`src/rtl/cpu_debug_controller_pkg.sv`:
```
// Shared definitions for the rv32i run-control block: host opcodes, FSM state
// encoding and the layout of the STATUS response word.
package cpu_debug_controller_pkg;

  localparam logic [2:0] DBG_OP_STATUS     = 3'd0;
  localparam logic [2:0] DBG_OP_HALT       = 3'd1;
  localparam logic [2:0] DBG_OP_RESUME     = 3'd2;
  localparam logic [2:0] DBG_OP_STEP       = 3'd3;
  localparam logic [2:0] DBG_OP_REG_RD     = 3'd4;
  localparam logic [2:0] DBG_OP_REG_WR     = 3'd5;
  localparam logic [2:0] DBG_OP_RD_RETIRED = 3'd6;
  localparam logic [2:0] DBG_OP_RD_CYCLES  = 3'd7;

  localparam int STAT_STALL_BIT     = 0;
  localparam int STAT_HALTED_BIT    = 1;
  localparam int STAT_STEP_BUSY_BIT = 2;

  typedef enum logic [2:0] {
    ST_RUNNING   = 3'd0,
    ST_HALT_WAIT = 3'd1,
    ST_HALTED    = 3'd2,
    ST_STEP_GO   = 3'd3,
    ST_STEP_WAIT = 3'd4,
    ST_REG_RD    = 3'd5,
    ST_RESP      = 3'd6
  } dbg_state_t;

  function automatic logic [31:0] status_word(input logic step_busy,
                                              input logic halted,
                                              input logic stall);
    logic [31:0] w;
    w = '0;
    w[STAT_STEP_BUSY_BIT] = step_busy;
    w[STAT_HALTED_BIT]    = halted;
    w[STAT_STALL_BIT]     = stall;
    return w;
  endfunction

endpackage

```
`src/rtl/cpu_debug_controller_counters.sv`:
```
// Free-running retired-instruction and unstalled-cycle counters; both wrap
// naturally at 32 bits.
module cpu_debug_controller_counters
  import cpu_debug_controller_pkg::*;
(
  input  logic        CLK,
  input  logic        RST,
  input  logic        cpu_retire,
  input  logic        pc_stall,
  output logic [31:0] retired,
  output logic [31:0] cycles
);

  always_ff @(posedge CLK) begin
    if (RST) begin
      retired <= '0;
      cycles  <= '0;
    end else begin
      if (cpu_retire) retired <= retired + 32'd1;
      if (!pc_stall)  cycles  <= cycles + 32'd1;
    end
  end

endmodule

```
`src/rtl/cpu_debug_controller.sv`:
```
// Host run-control for the rv32i core: halt/resume/step, register-file access
// through the cm_regfile_* port, and counter readout, one response per command.
module cpu_debug_controller
  import cpu_debug_controller_pkg::*;
#(
  parameter int START_HALTED = 1,
  parameter int HALT_TIMEOUT = 256
) (
  input  logic        CLK,
  input  logic        RST,
  input  logic        cmd_valid,
  output logic        cmd_ready,
  input  logic [2:0]  cmd_op,
  input  logic [4:0]  cmd_addr,
  input  logic [31:0] cmd_data,
  output logic        rsp_valid,
  input  logic        rsp_ready,
  output logic [31:0] rsp_data,
  output logic        rsp_err,
  input  logic        cpu_idle,
  input  logic        cpu_retire,
  output logic        pc_stall,
  output logic [4:0]  cm_regfile_addr,
  output logic        cm_regfile_we,
  output logic [31:0] cm_regfile_write_data,
  input  logic [31:0] cm_regfile_read_data
);

  localparam int               TMO_W       = $clog2(HALT_TIMEOUT + 1);
  localparam logic [TMO_W-1:0] TMO_LAST    = TMO_W'(HALT_TIMEOUT - 1);
  localparam logic [TMO_W-1:0] TMO_ONE     = TMO_W'(1);
  localparam dbg_state_t       RESET_STATE = dbg_state_t'((START_HALTED != 0) ? ST_HALTED : ST_RUNNING);
  localparam logic             RESET_STALL = (START_HALTED != 0);

  dbg_state_t       state, state_d;
  logic             pc_stall_d;
  logic [31:0]      rsp_data_d;
  logic             rsp_err_d;
  logic [4:0]       rf_addr_d;
  logic             rf_we_d;
  logic [31:0]      rf_wdata_d;
  logic [TMO_W-1:0] tmo, tmo_d;
  logic             step_arm, step_arm_d;
  logic             is_halted;
  logic             accept;
  logic             tmo_expired;
  logic [31:0]      retired;
  logic [31:0]      cycles;

  cpu_debug_controller_counters u_counters (
    .CLK        (CLK),
    .RST        (RST),
    .cpu_retire (cpu_retire),
    .pc_stall   (pc_stall),
    .retired    (retired),
    .cycles     (cycles)
  );

  assign is_halted   = (state == ST_HALTED);
  assign cmd_ready   = (state == ST_RUNNING) || (state == ST_HALTED);
  assign rsp_valid   = (state == ST_RESP);
  assign accept      = cmd_valid && cmd_ready;
  assign tmo_expired = (tmo == TMO_LAST);

  always_comb begin
    state_d    = state;
    pc_stall_d = pc_stall;
    rsp_data_d = rsp_data;
    rsp_err_d  = rsp_err;
    rf_addr_d  = '0;
    rf_we_d    = 1'b0;
    rf_wdata_d = '0;
    tmo_d      = tmo;
    step_arm_d = step_arm;

    case (state)
      ST_RUNNING, ST_HALTED: begin
        if (accept) begin
          state_d    = ST_RESP;
          rsp_data_d = '0;
          rsp_err_d  = 1'b0;
          tmo_d      = '0;
          step_arm_d = 1'b0;
          case (cmd_op)
            DBG_OP_STATUS: rsp_data_d = status_word(1'b0, is_halted, pc_stall);
            DBG_OP_HALT: begin
              if (!is_halted) begin
                pc_stall_d = 1'b1;
                state_d    = ST_HALT_WAIT;
              end
            end
            DBG_OP_RESUME: pc_stall_d = 1'b0;
            DBG_OP_STEP: begin
              if (is_halted) begin
                pc_stall_d = 1'b0;
                state_d    = ST_STEP_GO;
              end else begin
                rsp_err_d  = 1'b1;
              end
            end
            DBG_OP_REG_RD: begin
              if (is_halted) begin
                rf_addr_d = cmd_addr;
                state_d   = ST_REG_RD;
              end else begin
                rsp_err_d = 1'b1;
              end
            end
            DBG_OP_REG_WR: begin
              // x0 writes go out unchanged; the core's regfile drops them.
              if (is_halted) begin
                rf_we_d    = 1'b1;
                rf_addr_d  = cmd_addr;
                rf_wdata_d = cmd_data;
              end else begin
                rsp_err_d  = 1'b1;
              end
            end
            DBG_OP_RD_RETIRED: rsp_data_d = retired;
            DBG_OP_RD_CYCLES:  rsp_data_d = cycles;
            default: ;
          endcase
        end
      end

      ST_HALT_WAIT: begin
        tmo_d = tmo + TMO_ONE;
        if (cpu_idle) begin
          state_d = ST_RESP;
        end else if (tmo_expired) begin
          state_d   = ST_RESP;
          rsp_err_d = 1'b1;
        end
      end

      // One unstalled cycle lets exactly one fetch through.
      ST_STEP_GO: begin
        pc_stall_d = 1'b1;
        state_d    = ST_STEP_WAIT;
        step_arm_d = step_arm || !cpu_idle || cpu_retire;
      end

      // Done once the core has left idle (or retired) and parked again.
      ST_STEP_WAIT: begin
        tmo_d      = tmo + TMO_ONE;
        step_arm_d = step_arm || !cpu_idle || cpu_retire;
        if (step_arm && cpu_idle) begin
          state_d = ST_RESP;
        end else if (tmo_expired) begin
          state_d   = ST_RESP;
          rsp_err_d = 1'b1;
        end
      end

      ST_REG_RD: begin
        rsp_data_d = cm_regfile_read_data;
        state_d    = ST_RESP;
      end

      ST_RESP: begin
        if (rsp_ready) state_d = pc_stall ? ST_HALTED : ST_RUNNING;
      end

      default: state_d = RESET_STATE;
    endcase
  end

  always_ff @(posedge CLK) begin
    if (RST) begin
      state                 <= RESET_STATE;
      pc_stall              <= RESET_STALL;
      rsp_data              <= '0;
      rsp_err               <= 1'b0;
      cm_regfile_addr       <= '0;
      cm_regfile_we         <= 1'b0;
      cm_regfile_write_data <= '0;
      tmo                   <= '0;
      step_arm              <= 1'b0;
    end else begin
      state                 <= state_d;
      pc_stall              <= pc_stall_d;
      rsp_data              <= rsp_data_d;
      rsp_err               <= rsp_err_d;
      cm_regfile_addr       <= rf_addr_d;
      cm_regfile_we         <= rf_we_d;
      cm_regfile_write_data <= rf_wdata_d;
      tmo                   <= tmo_d;
      step_arm              <= step_arm_d;
    end
  end

endmodule

```
`config.mk`:
```
export PLATFORM = asap7
export DESIGN_NAME = cpu_debug_controller
export DESIGN_NICKNAME = d
export VERILOG_FILES = /design/src/rtl/cpu_debug_controller_pkg.sv /design/src/rtl/cpu_debug_controller_counters.sv /design/src/rtl/cpu_debug_controller.sv
export SDC_FILE = /design/constraint.sdc
export NUM_CORES = 1
export LEC_CHECK = 0
export BUFFER_PORTS_ARGS = -buffer_cell BUFx4_ASAP7_75t_R
export CAP_MARGIN = 5
export CORE_MARGIN = 1.2
export CORE_UTILIZATION = 25
export CORNER = BC
export CTS_BUF_LIST = BUFx4_ASAP7_75t_R
export DETAILED_ROUTE_END_ITERATION = 8
export PLACE_DENSITY = 0.52
export SETUP_SLACK_MARGIN = 15.0
export SLEW_MARGIN = 15
export SYNTH_ARGS = -nofsm -noshare
export SYNTH_HDL_FRONTEND = slang
export SYNTH_SLANG_ARGS = --single-unit
```
`constraint.sdc`:
```
# times in ps, capacitances in fF
create_clock -name CLK -period 420 [get_ports CLK]
set_input_delay 84 -clock CLK [delete_from_list [all_inputs] [get_ports CLK]]
set_output_delay 84 -clock CLK [all_outputs]
set_load 0.5 [all_outputs]
```
Word-level counts from Yosys, hierarchy flattened --
Index checks and enable logic that the tools add are counted.
Word-level totals: word-level logic and storage cells 98, register bits after elaboration 149
Operators by class: add/sub/neg operators 3, multiplexer cells 31, reductions and logical operators 27, bitwise gates (word level) 5, equal/unequal tests 21
Operators by type and width (number):
- one-hot mux 32 bit (3 select lines) | 1
- adder 32 x 1 -> 32 bit (second input constant) | 2
- one-hot mux 32 bit (2 select lines) | 1
- two-way mux 32 bit | 1
- == test 3 bit (second input constant) | 7
- two-way mux 3 bit | 7
- one-hot mux 3 bit (6 select lines) | 1
- one-hot mux 9 bit (2 select lines) | 1
- == test 3 x 2 -> 1 bit (second input constant) | 4
- two-way mux 1 bit | 11
- OR reduction 5 bit | 2
- adder 9 x 1 -> 9 bit (second input constant) | 1
- == test 9 x 8 -> 1 bit (second input constant) | 1
- two-way mux 9 bit | 1
- one-hot mux 3 bit (3 select lines) | 1
- AND reduction 2 bit | 4
- nonzero test 2 bit | 4
- OR reduction 2 bit | 4
- == test 3 x 1 -> 1 bit (second input constant) | 2
- logical NOT 3 bit | 2
- != test 2 bit (second input constant) | 3
- != test 3 bit (second input constant) | 2
- one-hot mux 1 bit (3 select lines) | 2
- inverter 1 bit | 5
- other kinds (12) | 17

Longest topological paths before layout --
Gate-level depths: netlist (run 1).
depth after elaboration 5, gate-level depth with buffers 7, mapped depth without buffers 6

Hierarchy --
A second synthesis (run 1) with hierarchy kept.
Unflattened totals: cells, all modules 820, area total of the unflattened synthesis 102.643 sq um
By module, submodules not included:
- cpu_debug_controller | seq. area each 24.786 sq um, instances 1, area an instance 57.081 sq um, cells each 453
- cpu_debug_controller_counters | seq. area each 18.662 sq um, instances 1, area an instance 45.562 sq um, cells each 367

Least setup slack after synthesis (run 1) --
Ideal clock, no wire load.
path kind input -> register, from in cpu_retire, to reg u_counters.retired[14], arrival time 226.9 ps, library setup time 15.0 ps, setup slack 178.1 ps, stages 6, path buffers 1, cell sequence INVx1 -> BUFx2 -> OR4x1 -> OR5x1 -> XOR2x2 -> AND2x2
RTL lines:
- start, declared | RTL line cpu_debug_controller.sv:21 | input logic cpu_retire,
- end signal, assigned | RTL line cpu_debug_controller_counters.sv:19 | if (cpu_retire) retired <= retired + 32'd1;
- end, declared | RTL line cpu_debug_controller_counters.sv:10 | output logic [31:0] retired,

Worst setup path in the final report (run 1) --
from reg state[0], to out cmd_ready
Between the ends: cells in the longest elaborated chain, start to end 2, elaborated cells between the ends (all ways) 3, classes of those cells eq/ne: 1; reduce/logical: 2
Ends and longest elaborated chain:
- start, declared | RTL line cpu_debug_controller.sv:35 | dbg_state_t state, state_d;
- start signal, assigned | RTL line cpu_debug_controller.sv:180 | state <= state_d;
- == test 3 x 2 -> 1 bit / logical NOT 3 bit (equally long branches) | RTL line cpu_debug_controller.sv:60 | assign cmd_ready = (state == ST_RUNNING) || (state == ST_HALTED);
- logical OR 1 bit (*) | RTL line cpu_debug_controller.sv:60
- end, declared | RTL line cpu_debug_controller.sv:12 | output logic cmd_ready,
Every way passes the cells marked *; elsewhere a longest branch is shown, timed or not.

==> results of run 1 <==
registers in the layout, indices dropped and copies added, names as in the netlist, 3 cells and up:
signal / flops
u_counters.cycles: 32
cm_regfile_write_data: 32
rsp_data: 32
state: 3
u_counters.retired: 32
tmo: 9
cm_regfile_addr: 5
cell families after synthesis:
kind of cell / after synthesis / synth area share, %
flops: 149 / 41.5
compound gates: 134 / 16.1
xor+xnor: 33 / 5.06
simple gates: 344 / 29.8
buf+inv: 141 / 7.47
area by class of cell:
type                    count  share of cell area [%]
multi-input cells         511                    42.7
flip-flops and latches    149                    34.8
repair buffers            156                    12.7
well taps                 150                    3.50
inverters                  91                    3.21
clock inverters            15                    1.70
clock buffers              17                    1.39
placed cells by master (no fill, tap or decap), types with 2 or more instances in the layout:
cell type and n:
AO21x1_ASAP7_75t_R 8, XNOR2x2_ASAP7_75t_R 5, OR3x1_ASAP7_75t_R 58, AOI21x1_ASAP7_75t_R 6
CKINVDCx5p33_ASAP7_75t_R 2, AND3x1_ASAP7_75t_R 69, INVx3_ASAP7_75t_R 2, NOR2x1_ASAP7_75t_R 12
INVx2_ASAP7_75t_R 2, AND4x1_ASAP7_75t_R 6, NOR3x1_ASAP7_75t_R 2, OA22x2_ASAP7_75t_R 31
OA31x2_ASAP7_75t_R 3, AO221x1_ASAP7_75t_R 4, BUFx3_ASAP7_75t_R 4, OA211x2_ASAP7_75t_R 9
OA21x2_ASAP7_75t_R 10, INVx6_ASAP7_75t_R 3, OR5x1_ASAP7_75t_R 13, INVx4_ASAP7_75t_R 5
OR4x1_ASAP7_75t_R 27, OR4x2_ASAP7_75t_R 2, INVx1_ASAP7_75t_R 89, NAND2x1_ASAP7_75t_R 56
OR2x2_ASAP7_75t_R 55, BUFx4_ASAP7_75t_R 168, OAI21x1_ASAP7_75t_R 26, XOR2x2_ASAP7_75t_R 28
DFFHQNx1_ASAP7_75t_R 149, INVx5_ASAP7_75t_R 2, AO32x1_ASAP7_75t_R 32, AND2x2_ASAP7_75t_R 41
final timing paths:
kind | slack [ps] | from | to | depth (start not counted)
max | 123 | state[0]$_SDFFE_PP0P_ | cmd_ready | 3
min | 39 | cmd_data[29] | cm_regfile_write_data[29]$_SDFF_PP0_ | 2
max reg2reg | 165 | state[1]$_SDFFE_PP1P_ | rsp_data[31]$_SDFFE_PP0P_ | 6
min reg2reg | 44 | rsp_data[31]$_SDFFE_PP0P_ | rsp_data[31]$_SDFFE_PP0P_ | 2
worst max-delay path, cell delays in order (launching register included):
cell and delay (ps):
DFFHQNx1_ASAP7_75t_R 69, NAND2x1_ASAP7_75t_R 33, INVx1_ASAP7_75t_R 23, BUFx4_ASAP7_75t_R 26
routing by layer:
layer,up-vias,share of wire [%],GRT usage (%)
M7,-,0,0
M3,334,42,9.44
M2,4053,48,14.4
M1,3024,-,-
M4,61,7.9,2.15
M6,0,0,0
M5,2,1.8,1.14
power breakdown:
part | switching, mW | total, mW | internal (mW)
combinational | 0.0522 | 0.107 | 0.0546
clock | 0.237 | 0.361 | 0.124
sequential | 0.00522 | 0.545 | 0.539
==> Flow_metrics.wiki, run 1 <==
{| class="wikitable"
! Metric !! Value
|-
| Quantity of gates resized following cts || 0
|-
| Number of buffers inserted for hold repair after clock tree synthesis || 0
|-
| Final Max Tran Viols || 0
|-
| Total track usage || 5.53%
|-
| Post-CTS Setup Bufs || 0
|-
| Pin count of the biggest net entering global routing || 44
|-
| Arr. time, crit path || 213 ps
|-
| Min-delay worst type || in2reg
|-
| Area enclosed by the die boundary || 523 µm²
|-
| Final routed wire length divided by cell count || 2.22 µm
|-
| CTS clk-pin slew, worst paths || 23 ps
|-
| Final-layout fill cell count || 1875
|-
| Async set-reset flop share out of synthesis || 0%
|-
| Routed wire length || 2420 µm
|-
| Standby leakage power || 80.9 nW
|-
| Count of placed standard cells including taps || 1057
|-
| Clk_skew || 4.29 ps
|-
| Die width || 22.9 µm
|-
| Pre-Repair DR Iteration Count || 4
|-
| Grt ovf || 0
|-
| Bufs on Longest Clock Path || 2
|-
| TritonCTS buffer count || 17
|-
| Wire length the detailed router placed on M2 || 1160 µm
|-
| Min setup slack post-route || 123 ps
|-
| IO Count || 152
|-
| Storage element area || 43.4 µm²
|-
| Placed instance area || 121 µm²
|-
| Post-route standard cell area excluding fillers || 125 µm²
|-
| Main synth FF type || DFFHQNx1_ASAP7_75t_R
|-
| Post-Route Setup TNS || 0 ps
|-
| Count of clock tree sinks || 149
|-
| Final critical path time including I/O delays and setup || 297 ps
|-
| Synthesized area divided by synthesized cell count || 0.131 µm²
|-
| Share of the synthesized area in the top cell type || 41.5%
|-
| Final HPWL from detailed placement || 1750 µm
|-
| Flops & latches, synth || 149
|-
| Synth top area cells || DFFHQNx1_ASAP7_75t_R 42%, AND3x1_ASAP7_75t_R 5.8%, OR3x1_ASAP7_75t_R 4.9%, NAND2x1_ASAP7_75t_R 4.7%, OR2x2_ASAP7_75t_R 4.6%
|-
| Vias in the first global route || 6832
|-
| DR vias/cell || 6.86
|-
| Tcrit/Tclk final || 70.8%
|-
| Number of core rows || 75
|-
| Clock tree from TritonCTS || built
|-
| Number of nets with antenna violations after detailed routing || 0
|-
| Total power of the final layout || 1.01 mW
|-
| Fraction of the core area covered by cells at the end of the flow || 30.2%
|-
| Synth top cells by count || 149 x DFFHQNx1_ASAP7_75t_R, 89 x INVx1_ASAP7_75t_R, 69 x AND3x1_ASAP7_75t_R
|-
| Portion of the post-synthesis area used by sequential elements || 41.5%
|-
| Maximum clock frequency || 3.36 GHz
|-
| Hold violation total from the final report || 0
|-
| Library cell occupying the most area in the post-synthesis netlist || DFFHQNx1_ASAP7_75t_R
|-
| Number of input and output port buffers inserted || 151
|-
| Length of routed M4 wiring || 190 µm
|-
| Initial Util || 25.3%
|-
| Pwr dens || 8100 nW/µm²
|-
| Drt drc || 0
|-
| P&R area growth vs syn || 19.4%
|-
| Wire length of the first global-routing pass || 3710 µm
|-
| DRC marker count from the first detailed-route iteration || 252
|-
| Type of the setup path with the least slack || reg2out
|-
| Routed via count || 7474
|-
| Post-Layout Cell Count || 1089
|-
| Number of inserted diodes || 0
|-
| Post-Route Hold Slack || 38.8 ps
|-
| Core Area || 413 µm²
|-
| Crit-path max FO || 14
|-
| Leading cell type by number of instances after synthesis || DFFHQNx1_ASAP7_75t_R
|-
| Relative slew slack || 58.6%
|-
| Transition at the pin with the smallest max-transition slack || 133 ps
|-
| Kind of launch point of the worst setup path || flip-flop
|-
| Post-layout nets || 1004
|-
| Max IR drop VDD || 0.00287 V
|-
| Post-synth net total || 879
|-
| Count of cell types in the netlist || 35
|-
| Skew-Pair Late Insertion Delay || 58 ps
|-
| Multi-input combinational cell area || 53.4 µm²
|-
| Result of the run || finished clean
|-
| Wire length on M3 || 1030 µm
|-
| Die height || 22.9 µm
|-
| Routability congestion estimate from global placement || 0.530
|-
| Post-Syn Instances || 801
|-
| Unrepaired setup endpoints after global routing || false
|-
| H-tree Lvls || 4
|-
| Share of layout cells above drive strength 1 || 40.4%
|-
| Setup violators final || 0
|-
| Yosys warns || 1
|-
| Post-synthesis instance area || 105 µm²
|-
| Crit path required time || 336 ps
|-
| Critical path capture point type || output port
|-
| CTS Root Buffer Type || BUFx4_ASAP7_75t_R
|-
| Max capacitance violation total || 0
|-
| Setup Slack @ Placement || 130 ps
|}
Note: power is estimated with default switching activity, not from simulation.
==> run 2: changes to the inputs <==
clock period = 300 ps   (was 420 ps; I/O delays follow)
==> run 2 against run 1 <==
Net effect: final area decreased by 0.34%; power up 37%; cell count rose by 0.37%; routed wire length shrank 1.5%; register-to-register slack worse by 110 ps; clock power increased by 30%; critical path depth is 1 higher; setup slack got worse by 91 ps; sequential power grew 40%; critical path type unchanged; critical endpoint unchanged; largest power group unchanged.
==> Flow_metrics.wiki, run 2 (synthesis results as in run 1) <==
{| class="wikitable"
! Metric !! Value
|-
| Wire length on M3 || 1010 µm
|-
| Post-Route Setup TNS || 0 ps
|-
| Crit-path max FO || 9
|-
| Pre-Repair DR Iteration Count || 4
|-
| Routed via count || 7401
|-
| Post-Route Hold Slack || 15.6 ps
|-
| Number of buffers inserted for hold repair after clock tree synthesis || 0
|-
| Crit path required time || 240 ps
|-
| DRC marker count from the first detailed-route iteration || 170
|-
| Die height || 22.9 µm
|-
| Total power of the final layout || 1.38 mW
|-
| Max capacitance violation total || 0
|-
| Clock tree from TritonCTS || built
|-
| Count of placed standard cells including taps || 1061
|-
| P&R area growth vs syn || 19.0%
|-
| Final HPWL from detailed placement || 1710 µm
|-
| Crit path largest cell delay || 58 ps
|-
| Total track usage || 5.41%
|-
| Type of the setup path with the least slack || reg2out
|-
| Core Area || 413 µm²
|-
| Quantity of gates resized following cts || 0
|-
| CTS Root Buffer Type || BUFx4_ASAP7_75t_R
|-
| Multi-input combinational cell area || 53.4 µm²
|-
| Relative slew slack || 66.3%
|-
| Routed wire length || 2380 µm
|-
| DR vias/cell || 6.77
|-
| Bufs on Longest Clock Path || 2
|-
| H-tree Lvls || 4
|-
| Transition at the pin with the smallest max-transition slack || 108 ps
|-
| Post-layout nets || 1008
|-
| Result of the run || finished clean
|-
| Critical path capture point type || output port
|-
| Storage element area || 43.4 µm²
|-
| Hold violation total from the final report || 0
|-
| Slowest stage cell on the critical path || DFFHQNx1_ASAP7_75t_R
|-
| Wire length the detailed router placed on M2 || 1140 µm
|-
| Initial Util || 25.3%
|-
| Clk_skew || 4.23 ps
|-
| Pin count of the biggest net entering global routing || 68
|-
| Maximum clock frequency || 3.72 GHz
|-
| Most common library cell in the layout ignoring fill and taps || BUFx4_ASAP7_75t_R
|-
| Grt ovf || 0
|-
| Routability congestion estimate from global placement || 0.533
|-
| Area enclosed by the die boundary || 523 µm²
|-
| Final critical path time including I/O delays and setup || 269 ps
|-
| Length of routed M4 wiring || 176 µm
|-
| Vias in the first global route || 6792
|-
| Kind of launch point of the worst setup path || flip-flop
|-
| Share of layout cells above drive strength 1 || 40.6%
|-
| Number of core rows || 75
|-
| Skew-Pair Late Insertion Delay || 57 ps
|-
| Internal reg-to-reg setup slack || 52 ps
|-
| Standby leakage power || 81.2 nW
|-
| IO Count || 152
|-
| Setup violators final || 0
|-
| Die width || 22.9 µm
|-
| CTS clk-pin slew, worst paths || 21 ps
|-
| Final-layout fill cell count || 1876
|-
| Tcrit/Tclk final || 89.6%
|-
| Number of inserted diodes || 0
|-
| Post-Layout Cell Count || 1093
|-
| Count of clock tree sinks || 149
|-
| Number of nets with antenna violations after detailed routing || 0
|-
| Max IR drop VDD || 0.00300 V
|-
| Unrepaired setup endpoints after global routing || false
|-
| Post-CTS Setup Bufs || 0
|-
| Final Max Tran Viols || 0
|-
| CP cell instances || BUFx3 > NAND2x1 > INVx1 > BUFx4
|-
| Final routed wire length divided by cell count || 2.18 µm
|-
| Wire length of the first global-routing pass || 3650 µm
|-
| Min-delay worst type || in2reg
|-
| TritonCTS buffer count || 17
|-
| Arr. time, crit path || 209 ps
|-
| Fraction of the core area covered by cells at the end of the flow || 30.1%
|-
| Most frequent cells in the layout || 170 x BUFx4_ASAP7_75t_R, 149 x DFFHQNx1_ASAP7_75t_R, 89 x INVx1_ASAP7_75t_R
|-
| Number of input and output port buffers inserted || 151
|-
| Drt drc || 0
|-
| Pwr dens || 11100 nW/µm²
|}
## run 2: changes by cell type in the layout (fill, tap and decap cells not counted), moves of 2 or more
cell	delta
BUFx6f_ASAP7_75t_R	+2
INVx4_ASAP7_75t_R	-2
INVx6_ASAP7_75t_R	-3
BUFx3_ASAP7_75t_R	+2
BUFx4_ASAP7_75t_R	+2
INVx2_ASAP7_75t_R	+3
CKINVDCx5p33_ASAP7_75t_R	-2
INVx3_ASAP7_75t_R	+2
## run 2: final timing paths
path	start	to	cells after the start
worst min register to register	rsp_data[31]$_SDFFE_PP0P_	rsp_data[31]$_SDFFE_PP0P_	2
worst min-delay path	cmd_data[0]	cm_regfile_write_data[0]$_SDFF_PP0_	2
worst max-delay path	state[0]$_SDFFE_PP0P_	cmd_ready	4
worst max register to register	pc_stall$_SDFFE_PP1P_	u_counters.cycles[27]$_SDFFE_PP0N_	5
## run 2: where the power goes
group          internal, mW  switching, mW
clock network         0.174          0.295
logic                0.0782         0.0738
registers             0.756        0.00677
## run 2: metrics by stage
step | area, µm² | setup WS, ps
finish | 125 | 31.2
global route | 125 | 20.9
CTS | 125 | 29.9
detailed placement | 122 | 52.3
global placement | 122 | 53.5
floorplan | 105 | 82.1
## run 2: area by class of cell
cell class                 instances  share of cell area (%)
inverter                          91                    3.22
multi-input combinational        511                    42.9
tap                              150                    3.51
clock buffer                      19                    1.56
clock inverter                    13                   0.831
sequential                       149                    34.9
timing repair buffer             160                    13.1
## run 2: layer usage
layer | part of all wire (%) | vias to the layer above | track usage (%)
M5 | 2.3 | 0 | 1.39
M1 | - | 3032 | -
M2 | 48 | 3960 | 14.0
M4 | 7.4 | 57 | 1.82
M6 | 0 | 0 | 0
M7 | 0 | - | 0
M3 | 43 | 352 | 9.33
## run 2: critical path, delay by kind of cell (launching register included)
kind | cells | cell delay, ps
simple gates | 1 | 18
flops | 1 | 58
buf+inv | 3 | 75
==> run 3: changes to the inputs <==
CTS_BUF_LIST = BUFx4_ASAP7_75t_R BUFx8_ASAP7_75t_R BUFx16f_ASAP7_75t_R   (was BUFx4_ASAP7_75t_R)
CTS_CLUSTER_SIZE = 8   (was unset)
==> run 3 against run 2 <==
Net effect: sequential power up 0.9%; setup slack got worse by 2.1 ps; global-route usage up 0.088 points; via count rose by 3.2%; critical path depth fell by 1; sequential share of layout area shrank 1.9 points; critical path type unchanged; largest power group is now the clock network; highest routed layer unchanged.
==> Flow_metrics.wiki, run 3 (synthesis results as in run 1) <==
{| class="wikitable"
! Metric !! Value
|-
| Number of input and output port buffers inserted || 151
|-
| IO Count || 152
|-
| Die height || 22.9 µm
|-
| Clk_skew || 6.39 ps
|-
| Crit-path max FO || 9
|-
| Final routed wire length divided by cell count || 2.14 µm
|-
| Die width || 22.9 µm
|-
| Total power of the final layout || 1.95 mW
|-
| Final critical path time including I/O delays and setup || 271 ps
|-
| Vias in the first global route || 6990
|-
| Count of clock tree sinks || 149
|-
| Arr. time, crit path || 211 ps
|-
| Number of core rows || 75
|-
| Area enclosed by the die boundary || 523 µm²
|-
| Setup violators final || 0
|-
| Pre-Repair DR Iteration Count || 4
|-
| Post-route standard cell area excluding fillers || 132 µm²
|-
| Length of routed M4 wiring || 185 µm
|-
| Crit path required time || 240 ps
|-
| H-tree Lvls || 4
|-
| Fraction of the core area covered by cells at the end of the flow || 31.9%
|-
| Unrepaired setup endpoints after global routing || false
|-
| Number of nets with antenna violations after detailed routing || 0
|-
| Drt drc || 0
|-
| Result of the run || finished clean
|-
| Total track usage || 5.50%
|-
| Final Max Tran Viols || 0
|-
| Routability congestion estimate from global placement || 0.533
|-
| Grt ovf || 0
|-
| Kind of launch point of the worst setup path || flip-flop
|-
| Post-Route Hold Slack || 3.50 ps
|-
| Maximum clock frequency || 3.69 GHz
|-
| Placed instance area || 122 µm²
|-
| P&R area growth vs syn || 25.9%
|-
| Hold violation total from the final report || 0
|-
| Most common library cell in the layout ignoring fill and taps || BUFx4_ASAP7_75t_R
|-
| Pwr dens || 14800 nW/µm²
|-
| Share of layout cells above drive strength 1 || 43.2%
|-
| Number of inserted diodes || 0
|-
| Highest metal used || M5
|-
| Pin count of the biggest net entering global routing || 68
|-
| Max IR drop VDD || 0.00583 V
|-
| Bufs on Longest Clock Path || 2
|-
| Clock tree from TritonCTS || built
|-
| Transition at the pin with the smallest max-transition slack || 114 ps
|-
| Wire length on M3 || 1040 µm
|-
| Max capacitance violation total || 0
|-
| Core Area || 413 µm²
|-
| Min-delay worst type || in2reg
|-
| Setup Slack @ Placement || 52.3 ps
|-
| Standby leakage power || 88.0 nW
|-
| Wire length the detailed router placed on M2 || 1140 µm
|-
| Post-layout nets || 1047
|-
| TritonCTS buffer count || 17
|-
| Final HPWL from detailed placement || 1710 µm
|-
| CTS Root Buffer Type || BUFx4_ASAP7_75t_R
|-
| Wire length of the first global-routing pass || 3730 µm
|-
| Routed via count || 7641
|-
| Routed wire length || 2420 µm
|-
| Tcrit/Tclk final || 90.3%
|-
| Count of placed standard cells including taps || 1061
|-
| Most frequent cells in the layout || 154 x BUFx4_ASAP7_75t_R, 147 x DFFHQNx1_ASAP7_75t_R, 89 x INVx1_ASAP7_75t_R
|-
| Min setup slack post-route || 29.0 ps
|-
| Initial Util || 25.3%
|-
| DR vias/cell || 6.75
|-
| Relative slew slack || 64.3%
|-
| CTS clk-pin slew, worst paths || 13 ps
|-
| Critical path capture point type || output port
|-
| Skew-Pair Late Insertion Delay || 79 ps
|-
| Post-Layout Cell Count || 1132
|-
| Post-Route Setup TNS || 0 ps
|-
| DRC marker count from the first detailed-route iteration || 169
|-
| Type of the setup path with the least slack || reg2out
|}
run 3: changes by cell type in the layout (fill, tap and decap cells not counted):
| cell | previous run | this run |
|---|---|---|
| BUFx16f_ASAP7_75t_R | 0 | 19 |
| BUFx2_ASAP7_75t_R | 0 | 38 |
| BUFx3_ASAP7_75t_R | 6 | 7 |
| BUFx4_ASAP7_75t_R | 170 | 154 |
| BUFx8_ASAP7_75t_R | 0 | 1 |
| DFFHQNx1_ASAP7_75t_R | 149 | 147 |
| DFFHQNx2_ASAP7_75t_R | 0 | 2 |
| INVx2_ASAP7_75t_R | 5 | 4 |
| INVx4_ASAP7_75t_R | 3 | 0 |
run 3: where the power goes:
part           internal, mW  leakage [nW]  switching (mW)
logic                0.0867          56.4          0.0781
registers             0.763          24.6         0.00615
clock network         0.656          7.08           0.360
run 3: worst paths after layout:
check | from | endpoint | slack (ps) | cells past startpoint
max | state[2]$_SDFFE_PP0P_ | cmd_ready | 29 | 3
min | RST | tmo[2]$_SDFFE_PP0P_ | 4 | 2
max reg2reg | pc_stall$_SDFFE_PP1P_ | u_counters.cycles[27]$_SDFFE_PP0N_ | 54 | 5
min reg2reg | rsp_data[31]$_SDFFE_PP0P_ | rsp_data[31]$_SDFFE_PP0P_ | 44 | 2
run 3: worst max-delay path: stages (launching register included):
cell	delay (ps)
DFFHQNx2_ASAP7_75t_R	55
NAND2x1_ASAP7_75t_R	27
INVx1_ASAP7_75t_R	22
BUFx4_ASAP7_75t_R	26
run 3: layout make-up:
type / instances / area, µm²
well taps: 150 / 4.37
clock buffers: 23 / 6.58
repair buffers: 199 / 19.2
inverters: 91 / 4.01
flip-flops and latches: 149 / 43.5
clock inverters: 9 / 0.714
fillers: 1851 / 282
multi-input cells: 511 / 53.4
run 3: metal layers:
layer | vias up | GRT usage [%]
M6 | 0 | 0
M5 | 0 | 1.42
M1 | 3110 | -
M3 | 360 | 9.55
M7 | - | 0
M2 | 4110 | 14.0
M4 | 61 | 2.00
run 3: what timing repair did:
action                                 4_1_cts  5_1_grt
gates resized for setup                      1        1
hold buffers                                38        0
setup buffers                                1        0
endpoints found under the hold margin       38        0
setup endpoints to repair                    1        1
